<file path="config.mk">
export PLATFORM = ihp-sg13g2
export DESIGN_NAME = usb_bit_stuffer
export DESIGN_NICKNAME = d
export VERILOG_FILES = /design/src/rtl/usb_bit_stuffer.sv
export SDC_FILE = /design/constraint.sdc
export NUM_CORES = 1
export LEC_CHECK = 0
export ABC_AREA = 1
export BUFFER_PORTS_ARGS = -buffer_cell sg13g2_buf_1
export CORE_AREA = 20 20 83 86
export CTS_CLUSTER_SIZE = 4
export DETAILED_ROUTE_END_ITERATION = 16
export DIE_AREA = 0 0 103 106
export PLACE_DENSITY = 0.6
export SLEW_MARGIN = 20
export SYNTH_ARGS = -nofsm -noshare
export SYNTH_HDL_FRONTEND = slang
export SYNTH_SLANG_ARGS = --single-unit
</file>
<file path="constraint.sdc">
create_clock -name clock -period 1 [get_ports clock]
set_input_delay 0.05 -clock clock [delete_from_list [all_inputs] [get_ports clock]]
set_output_delay 0.05 -clock clock [all_outputs]
set_load 0.05 [all_outputs]
</file>
<file path="src/rtl/usb_bit_stuffer.sv">
// USB bit stuffer: inserts a 0 after every RUN_LEN consecutive 1s,
// stalling the CRC stage through bs_ready while the stuffed 0 goes out.
module usb_bit_stuffer #(
  parameter int RUN_LEN = 6,
  parameter int CNT_W   = 8
) (
  input  logic             clock,
  input  logic             reset_n,
  input  logic             in_valid,
  input  logic             in_bit,
  output logic             bs_ready,
  output logic             out_bit,
  output logic             out_valid,
  output logic             pkt_done,
  output logic [CNT_W-1:0] stuff_cnt
);

  typedef enum logic [1:0] {
    IDLE,
    PASS,
    STUFF
  } state_e;

  localparam logic [3:0] RUN_M1 = 4'(RUN_LEN - 1);

  state_e           state_q, state_d;
  logic [3:0]       ones_q, ones_d;
  logic             out_bit_q, out_bit_d;
  logic             out_valid_q, out_valid_d;
  logic             pkt_done_q, pkt_done_d;
  logic             done_pend_q, done_pend_d;
  logic [CNT_W-1:0] stuff_q, stuff_d;

  always_ff @(posedge clock or negedge reset_n) begin
    if (!reset_n) begin
      state_q     <= IDLE;
      ones_q      <= '0;
      out_bit_q   <= 1'b0;
      out_valid_q <= 1'b0;
      pkt_done_q  <= 1'b0;
      done_pend_q <= 1'b0;
      stuff_q     <= '0;
    end else begin
      state_q     <= state_d;
      ones_q      <= ones_d;
      out_bit_q   <= out_bit_d;
      out_valid_q <= out_valid_d;
      pkt_done_q  <= pkt_done_d;
      done_pend_q <= done_pend_d;
      stuff_q     <= stuff_d;
    end
  end

  always_comb begin
    state_d     = state_q;
    ones_d      = ones_q;
    out_bit_d   = 1'b0;
    out_valid_d = 1'b0;
    pkt_done_d  = 1'b0;
    done_pend_d = 1'b0;
    stuff_d     = stuff_q;
    unique case (state_q)
      IDLE: begin
        ones_d     = '0;
        // a packet that ended on a stuffed 0 reports done one cycle later
        pkt_done_d = done_pend_q;
        if (in_valid) begin
          state_d     = PASS;
          stuff_d     = '0;
          out_bit_d   = in_bit;
          out_valid_d = 1'b1;
          ones_d      = {3'b000, in_bit};
        end
      end
      PASS: begin
        if (in_valid) begin
          out_bit_d   = in_bit;
          out_valid_d = 1'b1;
          if (!in_bit) begin
            ones_d = '0;
          end else if (ones_q == RUN_M1) begin
            state_d = STUFF;
            ones_d  = '0;
          end else begin
            ones_d = ones_q + 4'd1;
          end
        end else begin
          state_d    = IDLE;
          pkt_done_d = 1'b1;
          ones_d     = '0;
        end
      end
      STUFF: begin
        out_bit_d   = 1'b0;
        out_valid_d = 1'b1;
        ones_d      = '0;
        if (stuff_q != '1) begin
          stuff_d = stuff_q + CNT_W'(1);
        end
        if (in_valid) begin
          state_d = PASS;
        end else begin
          state_d     = IDLE;
          done_pend_d = 1'b1;
        end
      end
      default: begin
        state_d = IDLE;
      end
    endcase
  end

  assign bs_ready  = (state_q != STUFF);
  assign out_bit   = out_bit_q;
  assign out_valid = out_valid_q;
  assign pkt_done  = pkt_done_q;
  assign stuff_cnt = stuff_q;

endmodule

</file>
==> results of run 1 <==
## worst min path at each step
stage                   from               endpoint
finish              in_valid  done_pend_q$_DFF_PN0_
detailed placement  in_valid  done_pend_q$_DFF_PN0_
global placement    in_valid  done_pend_q$_DFF_PN0_
global route        in_valid  done_pend_q$_DFF_PN0_
floorplan           in_valid  done_pend_q$_DFF_PN0_
CTS                 in_valid  done_pend_q$_DFF_PN0_
## per-layer routing
metal | routed length (um) | part of all wire | vias up
Metal1 | - | - | 413
Metal2 | 1469 | 0.53 | 333
Metal3 | 1225 | 0.44 | 14
Metal4 | 90 | 0.032 | 0
Metal5 | 0 | 0 | -
## sequential cells by signal (all words and copies together), names as in the netlist
register,cells
done_pend_q,1
pkt_done,1
ones_q,4
state_q,2
out_valid,1
stuff_cnt,8
out_bit,1
## placed cells by master, fill, tap and decap left out, drive strengths merged
cell / n
nor2b: 1
o21ai: 8
nand2b: 4
dfrbpq: 18
nand3b: 1
a221oi: 1
nand2: 21
nand4: 9
nor4: 1
inv: 23
nor3: 1
a21oi: 2
nand3: 6
buf: 29
nor2: 10
## what timing repair did
item / CTS / global route
resized for setup: 0 / 3
endpoints found under the setup margin: 0 / 10
setup buffers: 0 / 4
## area by class of cell
type                       instances  area (um2)
fill                             232        1947
sequential                        18       889.1
multi-input combinational         65       589.7
timing repair buffer              23       168.7
inverter                          21       116.1
clock buffer                       6       52.62
clock inverter                     2       10.89
## kinds of logic after synthesis
kind of cell / count (synthesis) / share of synthesized area
compound gates: 11 / 0.06667
buf+inv: 21 / 0.07241
simple gates: 54 / 0.3023
flops: 18 / 0.5586
## stage by stage
stage	area (um2)	cells	util	power, uW
finish	1827	135	0.4841	1360
global route	1827	135	0.4841	1400
CTS	1789	131	0.4740	1359
detailed placement	1725	123	0.4572	1080
global placement	1725	123	0.4572	1080
floorplan	1586	104	-	1052
## cell usage after synthesis (all sizes together), types with 2 or more instances
cell,instances,share of area
inv,21,0.072
nand2,21,0.10
dfrbpq,18,0.56
nor2,10,0.048
nand4,9,0.062
o21ai,8,0.046
nand3,6,0.034
nand2b,4,0.023
a21oi,2,0.011
## power by group through the flow
stage	logic, uW	clock network [uW]	registers (uW)
finish	71.6	295	993
global route	78.6	330	992
CTS	70.0	296	993
detailed placement	69.4	0	1010
global placement	69.3	0	1010
floorplan	24.3	0	1030
==> key figures, run 1 <==
Synth
  – Flops & latches, synth: 18
  – Synthesized area: 1579 um2
  – Yosys synthesis warning count: 1
  – Mapped Avg Cell Area: 15.18 um2
  – Main flop type after synthesis: dfrbpq_1
  – Sequential cell area fraction in the yosys report: 0.5586
  – Synth cell types: 16
  – Syn Nets: 108
  – Cells after synthesis: 104

Setup path
  – R2r setup slk: -0.004 ns
  – Worst Path Required: 1.08 ns
  – Critical path depth: 6
  – R2r startpoint: stuff_cnt[0]$_DFFE_PN0P_
  – Critical path endpoint: stuff_cnt[1]$_DFFE_PN0P_
  – Setup crit end kind: register
  – Worst-path fanout max: 7
  – Crit path DAT: 1.08 ns
  – Worst path top cell family by delay: simple AND/OR/NAND/NOR gates
  – Reg2Reg Depth: 6
  – CP max stage delay: 0.22 ns
  – Worst R2R End: stuff_cnt[1]$_DFFE_PN0P_
  – Critical Path Source: stuff_cnt[0]$_DFFE_PN0P_
  – CP Cell Sequence: nand2_2 > nor3_2 > nand4_1 > nand2_2 > nand4_1 > nand2_1
  – Worst path slowest cell: dfrbpq_2
  – CP Launch Type: register
  – Buf+Inv Stages, Crit Path: 0
  – Crit path kind: register to register

Floorplan
  – Die height: 106 um
  – # Taps: 0
  – Die area: 10920 um2
  – Initial Util: 0.4183
  – Die X-Extent: 103 um
  – Core Area: 3774 um2
  – FP Rows: 16
  – Ports: 16

Power
  – Seq pwr share: 0.730
  – Switching fraction of total power: 0.1765
  – Switching power: 240.0 uW
  – Clk pwr share: 0.217
  – Power share of the combinational group: 0.053
  – Cell Pwr Density: 744.2 nW/um2
  – Max VDD drop: 4.148 mV
  – Leak: 0.1271 uW
  – Int Power: 1120 uW

Placed design
  – Detailed placer's ending HPWL: 1.995 mm
  – Setup Slack @ Placement: 0.04710 ns
  – GP Congestion: 0.4740
  – Port Buf Inserts: 15

Outcome
  – Status: finished, violations left
  – Failing checks: negative setup slack

Finish
  – ANT cells: 0
  – Layout net count: 138
  – Synthesis-to-layout area growth: 15.75%
  – Share of cells above drive strength 1: 0.1333

Route
  – Drt first pass iters: 4
  – Via Count: 760
  – Routed vias/inst: 5.630
  – ANT nets after route: 0
  – DRC viols: 0
  – Final wirelength: 2.785 mm
  – DR WL/cell: 20.63 um
  – Drt first-iter violations: 34

STA
  – Slew margin rel.: 0.9037
  – Fin. Hold Viols: 0
  – Worst setup margin: -0.004420 ns
  – Final TNS setup: -0.004420 ns
  – Setup Skew: 0.01820 ns
  – Unrepaired setup endpoints after global routing: true
  – Final hold slack: 0.01177 ns
  – Slew Viols, Final: 0
  – Max-fanout violation count: 0
  – Period utilisation layout: 1.004
  – Tightest Pin Transition: 0.2415 ns
  – Max Freq: 995.6 MHz
  – Final Setup Violations: 1
  – Final min period: 1.004 ns

Global route
  – Grt Metal3 use: 0.06155
  – GR Layer Usage Metal2: 0.09471
  – Metal4 Usage GRT: 0
  – Gr usage total: 0.03786
  – GRT overflow: 0
  – Grt peak-use layer: Metal2
  – Vias in the first global route: 779
  – Antenna violations before repair: 0
  – Pin count of the biggest net entering global routing: 9
  – First-pass GRT wire length: 4.406 mm

Min path
  – Worst min path class: primary input to register
  – Hold Crit Depth: 2

Clocking
  – Worst-skew pair later-pin latency: 0.20 ns
  – CTS Hold Buffers Added: 0
  – Max Buffers Root-to-Sink: 2
  – Root buf cell: buf_2
  – TritonCTS Buffers: 5
  – Reg clk slew, reported paths: 0.06 ns
  – H-tree Lvls: 2
  – CTS tree: done
  – Clock Sinks: 18

Flow run
  – Max cap viols: 0
(Power assumes the default switching activity.)
==> inputs of run 2 (changes only) <==
--- a/config.mk
+++ b/config.mk
@@ -7,10 +7,10 @@
 export LEC_CHECK = 0
 export ABC_AREA = 1
-export BUFFER_PORTS_ARGS = -buffer_cell sg13g2_buf_1
 export CORE_AREA = 20 20 83 86
 export CTS_CLUSTER_SIZE = 4
 export DETAILED_ROUTE_END_ITERATION = 16
 export DIE_AREA = 0 0 103 106
-export PLACE_DENSITY = 0.6
+export DONT_BUFFER_PORTS = 1
+export PLACE_DENSITY = 0.55
 export SLEW_MARGIN = 20
 export SYNTH_ARGS = -nofsm -noshare
==> constraint.sdc (replaced) <==
create_clock -name clock -period 1.24 [get_ports clock]
set_input_delay 0.062 -clock clock [delete_from_list [all_inputs] [get_ports clock]]
set_output_delay 0.062 -clock clock [all_outputs]
set_load 0.02 [all_outputs]
==> run 2 against run 1 <==
  * The flow now finishes without violations
  * Routed wire length shrank 6.5%
  * Flip-flop and latch count is the same
  * Fmax is 6.9% lower
  * Global-route usage is 0.16 points lower
  * Critical path depth unchanged
  * Sequential share of layout area increased by 2.4 points
  * Non-clock buffer count down 14
  * Setup slack better by 0.17 ns
  * Power down 22%
  * Die area unchanged
==> key figures, run 2 (same netlist as run 1, synthesis figures left out) <==
Outcome
  – Status: finished clean

Floorplan
  – Die height: 106 um
  – Ports: 16
  – Die area: 10920 um2
  – FP Rows: 16
  – Core Area: 3774 um2
  – Die X-Extent: 103 um
  – Initial Util: 0.4183
  – # Taps: 0

Finish
  – Most common cell after layout, fill and taps aside: inv_1
  – Fin cells: 120
  – Synthesis-to-layout area growth: 9.425%
  – Layout fillers: 225
  – Layout net count: 124
  – Share of cells above drive strength 1: 0.08333
  – Max reg flops: 8
  – ANT cells: 0
  – Most frequent cells in the layout: 23 x inv_1, 18 x nand2_1, 18 x dfrbpq_1

Setup path
  – Worst path slowest cell: dfrbpq_1
  – CP Cell Sequence: inv_1 > nor3_2 > nand4_1 > nand2_2 > nand4_1 > nand2_1
  – Worst-path fanout max: 7
  – Setup crit end kind: register
  – Worst path top cell family by delay: simple AND/OR/NAND/NOR gates
  – CP Launch Type: register
  – Crit path kind: register to register
  – Worst Path Required: 1.31 ns
  – CP max stage delay: 0.27 ns
  – Cell mode on critical path: nand4_1
  – Buf+Inv Stages, Crit Path: 1
  – Crit path DAT: 1.15 ns

Power
  – Cell Pwr Density: 612.4 nW/um2
  – Leak: 0.1348 uW
  – Max VDD drop: 4.881 mV

STA
  – Max Freq: 927.2 MHz
  – Period utilisation layout: 0.8698
  – Slew Viols, Final: 0
  – Tightest Pin Transition: 0.2369 ns
  – Final Setup Violations: 0
  – Setup Skew: 0.009943 ns
  – Final min period: 1.079 ns
  – Fin. Hold Viols: 0
  – Unrepaired setup endpoints after global routing: false
  – Max-fanout violation count: 0
  – Final TNS setup: 0 ns
  – Slew margin rel.: 0.9055

Clocking
  – TritonCTS Buffers: 5
  – Clock Sinks: 18
  – Reg clk slew, reported paths: 0.06 ns
  – Max Buffers Root-to-Sink: 2
  – Root buf cell: buf_2
  – H-tree Lvls: 2
  – CTS tree: done
  – Worst-skew pair later-pin latency: 0.19 ns

Placed design
  – Detailed placer's ending HPWL: 1.899 mm
  – GP Congestion: 0.4827
  – Port Buf Inserts: 0
  – Placed Cells: 108

Route
  – Drt first pass iters: 4
  – Metal3 wire length: 1.210 mm
  – Wl on Metal2: 1.363 mm
  – DR WL/cell: 21.70 um
  – Via Count: 698
  – Routed vias/inst: 5.817
  – DRC viols: 0
  – Drt first-iter violations: 16
  – Final wirelength: 2.604 mm
  – ANT nets after route: 0
  – Routed wl Metal4: 29 um

Global route
  – Antenna violations before repair: 0
  – Pin count of the biggest net entering global routing: 19
  – GRT overflow: 0
  – Gr usage total: 0.03622
  – First-pass GRT wire length: 4.176 mm
  – Vias in the first global route: 723

Min path
  – Worst min path class: primary input to register

Flow run
  – Max cap viols: 0
-- run 2: layer usage --
layer	vias to the layer above	share of wire	global-route usage
Metal1	383	-	-
Metal4	0	0.011	0
Metal2	308	0.52	0.09149
Metal5	-	0	0
Metal3	7	0.46	0.05826
-- run 2: worst paths after layout --
path,from,end,slack (ns),depth (start not counted)
worst max-delay path,stuff_cnt[2]$_DFFE_PN0P_,stuff_cnt[1]$_DFFE_PN0P_,0.16,6
worst min-delay path,in_valid,out_valid$_DFF_PN0_,0.03,2
worst max register to register,stuff_cnt[2]$_DFFE_PN0P_,stuff_cnt[1]$_DFFE_PN0P_,0.16,6
worst min register to register,done_pend_q$_DFF_PN0_,pkt_done$_DFF_PN0_,0.29,2
max in group asynchronous,reset_n,ones_q[0]$_DFFE_PN0P_,0.24,3
min in group asynchronous,reset_n,state_q[1]$_DFFE_PN0P_,0.43,1
-- run 2: what timing repair did --
item | CTS | global route
setup buffers | 0 | 0
hold buffers | 3 | 0
resized for setup | 0 | 0
endpoints found under the hold margin | 22 | 0
-- run 2: cell type report --
class / count / area [um2] / area share
repair buffers: 9 / 92.53 / 0.05357
clock buffers: 5 / 45.36 / 0.02626
clock inverters: 2 / 10.89 / 0.006303
inverters: 21 / 114.3 / 0.06618
multi-input cells: 65 / 582.4 / 0.3372
flip-flops and latches: 18 / 881.8 / 0.5105
-- run 2: stage by stage --
step | area, um2 | hold slack [ns] | total power (uW) | setup slack, ns | utilization
floorplan | 1579 | 0.1179 | 838.5 | 0.3193 | -
global placement | 1608 | 0.1213 | 844.9 | 0.2236 | 0.4260
detailed placement | 1608 | 0.1234 | 845.1 | 0.1877 | 0.4260
CTS | 1713 | 0.02032 | 1065 | 0.1633 | 0.4538
global route | 1727 | 0.01083 | 1093 | 0.03105 | 0.4577
finish | 1727 | 0.02710 | 1058 | 0.1614 | 0.4577
-- run 2: power by group --
group | total, uW | internal (uW) | switching (uW)
registers | 807 | 796 | 11.3
logic | 39.4 | 12.9 | 26.4
clock network | 211 | 84.9 | 126
-- run 2: worst reg2reg max path, stage by stage (launching register included) --
cell      delay [ns]
dfrbpq_1        0.27
inv_1           0.10
nor3_2          0.12
nand4_1         0.19
nand2_2         0.12
nand4_1         0.12
nand2_1         0.05
==> inputs of run 3 (changes only) <==
- clock period: 1.24 -> 1.1 ns (I/O delays scaled with it)
==> run 3 against run 2 <==
  * Cell count grew 5.0%
  * Utilization is 1.2 points higher
  * Worst hold slack worse by 0.0093 ns
  * Clock-buffer cell count stayed put
  * Highest routed layer unchanged
  * Critical endpoint is now stuff_cnt[0]$_DFFE_PN0P_
==> key figures, run 3 (same netlist as run 1, synthesis figures left out) <==
STA
  – Final Setup Violations: 0
  – Fin. Hold Viols: 0
  – Tightest Pin Transition: 0.2278 ns
  – Unrepaired setup endpoints after global routing: false
  – Slew margin rel.: 0.9092
  – Period utilisation layout: 0.9058
  – Slew Viols, Final: 0
  – Final TNS setup: 0 ns
  – Max-fanout violation count: 0
  – Setup Skew: 0.006346 ns
  – Final min period: 0.9964 ns
  – Max Freq: 1004 MHz

Power
  – Clk pwr share: 0.198
  – Switching fraction of total power: 0.1534
  – Int Power: 1008 uW
  – Switching power: 182.8 uW
  – Leak: 0.1291 uW
  – Power share of the combinational group: 0.038
  – Cell Pwr Density: 672.7 nW/um2
  – Max VDD drop: 4.391 mV
  – Seq pwr share: 0.764

Setup path
  – CP Launch Type: register
  – Setup crit end kind: register
  – CP Cell Sequence: nand2_2 > nor3_2 > nand4_1 > nand2_2 > nand4_1 > nand2_1
  – CP max stage delay: 0.20 ns
  – Reg2Reg Depth: 6
  – Worst Path Required: 1.17 ns
  – Worst path slowest cell: dfrbpq_1
  – Crit path DAT: 1.07 ns
  – Crit path kind: register to register
  – Worst-path fanout max: 7

Finish
  – Most frequent cells in the layout: 23 x inv_1, 18 x nand2_1, 18 x dfrbpq_1
  – FF+latch area: 881.8 um2
  – Synthesis-to-layout area growth: 12.18%
  – Final Util: 0.4692
  – Share of cells above drive strength 1: 0.07937
  – Layout fillers: 243
  – Layout net count: 130
  – ANT cells: 0
  – Max reg flops: 8
  – Most common cell after layout, fill and taps aside: inv_1
  – Area of the multi-input gates: 582.4 um2

Route
  – Drt first pass iters: 4
  – Via Count: 717
  – Drt first-iter violations: 41
  – DRC viols: 0
  – ANT nets after route: 0
  – DR WL/cell: 21.12 um
  – Final wirelength: 2.661 mm
  – Routed vias/inst: 5.690

Min path
  – Hold Crit Depth: 2
  – Worst min path class: primary input to register

Clocking
  – Clock Sinks: 18
  – Worst-skew pair later-pin latency: 0.19 ns
  – Root buf cell: buf_2
  – Postcts setup bufs: 0
  – CTS tree: done
  – Max Buffers Root-to-Sink: 2
  – TritonCTS Buffers: 5
  – Reg clk slew, reported paths: 0.06 ns
  – H-tree Lvls: 2

Floorplan
  – Die height: 106 um
  – Die X-Extent: 103 um
  – FP Rows: 16
  – # Taps: 0
  – Ports: 16
  – Core Area: 3774 um2
  – Initial Util: 0.4183
  – Die area: 10920 um2

Placed design
  – Detailed placer's ending HPWL: 1.977 mm
  – Port Buf Inserts: 0
  – GP Congestion: 0.4887

Global route
  – Vias in the first global route: 722
  – Gr usage total: 0.03738
  – GRT overflow: 0
  – Antenna violations before repair: 0
  – First-pass GRT wire length: 4.276 mm
  – Pin count of the biggest net entering global routing: 19

Flow run
  – Max cap viols: 0

Outcome
  – Status: finished clean
[run 3: cell count changes in the layout (fill, tap and decap cells not counted), sizes merged]
cell / previous run / this run
buf: 11 / 17
[run 3: layer usage]
layer / global-route usage / part of all wire / routed length [um] / up-vias
Metal5: 0 / 0 / 0 / -
Metal4: 0 / 0.011 / 28 / 0
Metal3: 0.05793 / 0.46 / 1211 / 12
Metal2: 0.09747 / 0.53 / 1421 / 312
Metal1: - / - / - / 393
[run 3: stage by stage]
stage	instances	cell area (um2)	total power (uW)	setup WS, ns	hold WS [ns]
floorplan	104	1579	945.3	0.1793	0.1109
global placement	113	1644	952.4	0.1820	0.1140
detailed placement	113	1644	953.3	0.1452	0.1148
CTS	123	1749	1200	0.1206	0.01060
global route	126	1771	1229	0.0001371	0.01330
finish	126	1771	1191	0.1036	0.01780
[run 3: path summary, 6_finish.rpt]
kind                                          start                        to  slack (ns)
hold reg to reg               done_pend_q$_DFF_PN0_        pkt_done$_DFF_PN0_        0.29
setup / recovery           stuff_cnt[0]$_DFFE_PN0P_  stuff_cnt[0]$_DFFE_PN0P_        0.10
min in group asynchronous                   reset_n    state_q[1]$_DFFE_PN0P_        0.48
hold / removal                             in_valid         out_bit$_DFF_PN0_        0.02
setup reg to reg           stuff_cnt[0]$_DFFE_PN0P_  stuff_cnt[0]$_DFFE_PN0P_        0.10
max in group asynchronous                   reset_n        pkt_done$_DFF_PN0_        0.32
[run 3: what timing repair did]
| item | 4_1_cts | 5_1_grt |
|---|---|---|
| setup endpoints to repair | 0 | 0 |
| hold endpoints to repair | 22 | 0 |
| gates resized for setup | 0 | 0 |
| hold buffers | 3 | 0 |
[run 3: area by class of cell]
class                   count  share of cell area
clock buffers               5             0.02561
multi-input cells          65              0.3289
inverters                  21             0.06455
repair buffers             15             0.07684
flip-flops and latches     18              0.4980
clock inverters             2            0.006148
[run 3: power groups by stage]
stage / Clock [uW] / Sequential [uW] / Combinational, uW
2_1_floorplan: 0 / 923 / 22.0
3_3_place_gp: 0 / 926 / 26.5
3_5_place_dp: 0 / 926 / 27.5
4_1_cts: 246 / 911 / 43.4
5_1_grt: 268 / 910 / 51.3
6_report: 236 / 910 / 45.3
[run 3: worst max-delay path: cells and delay by family (launching register included)]
family,cells,cell delay (ns)
flip-flops,1,0.20
AND/OR/NAND/NOR,6,0.68
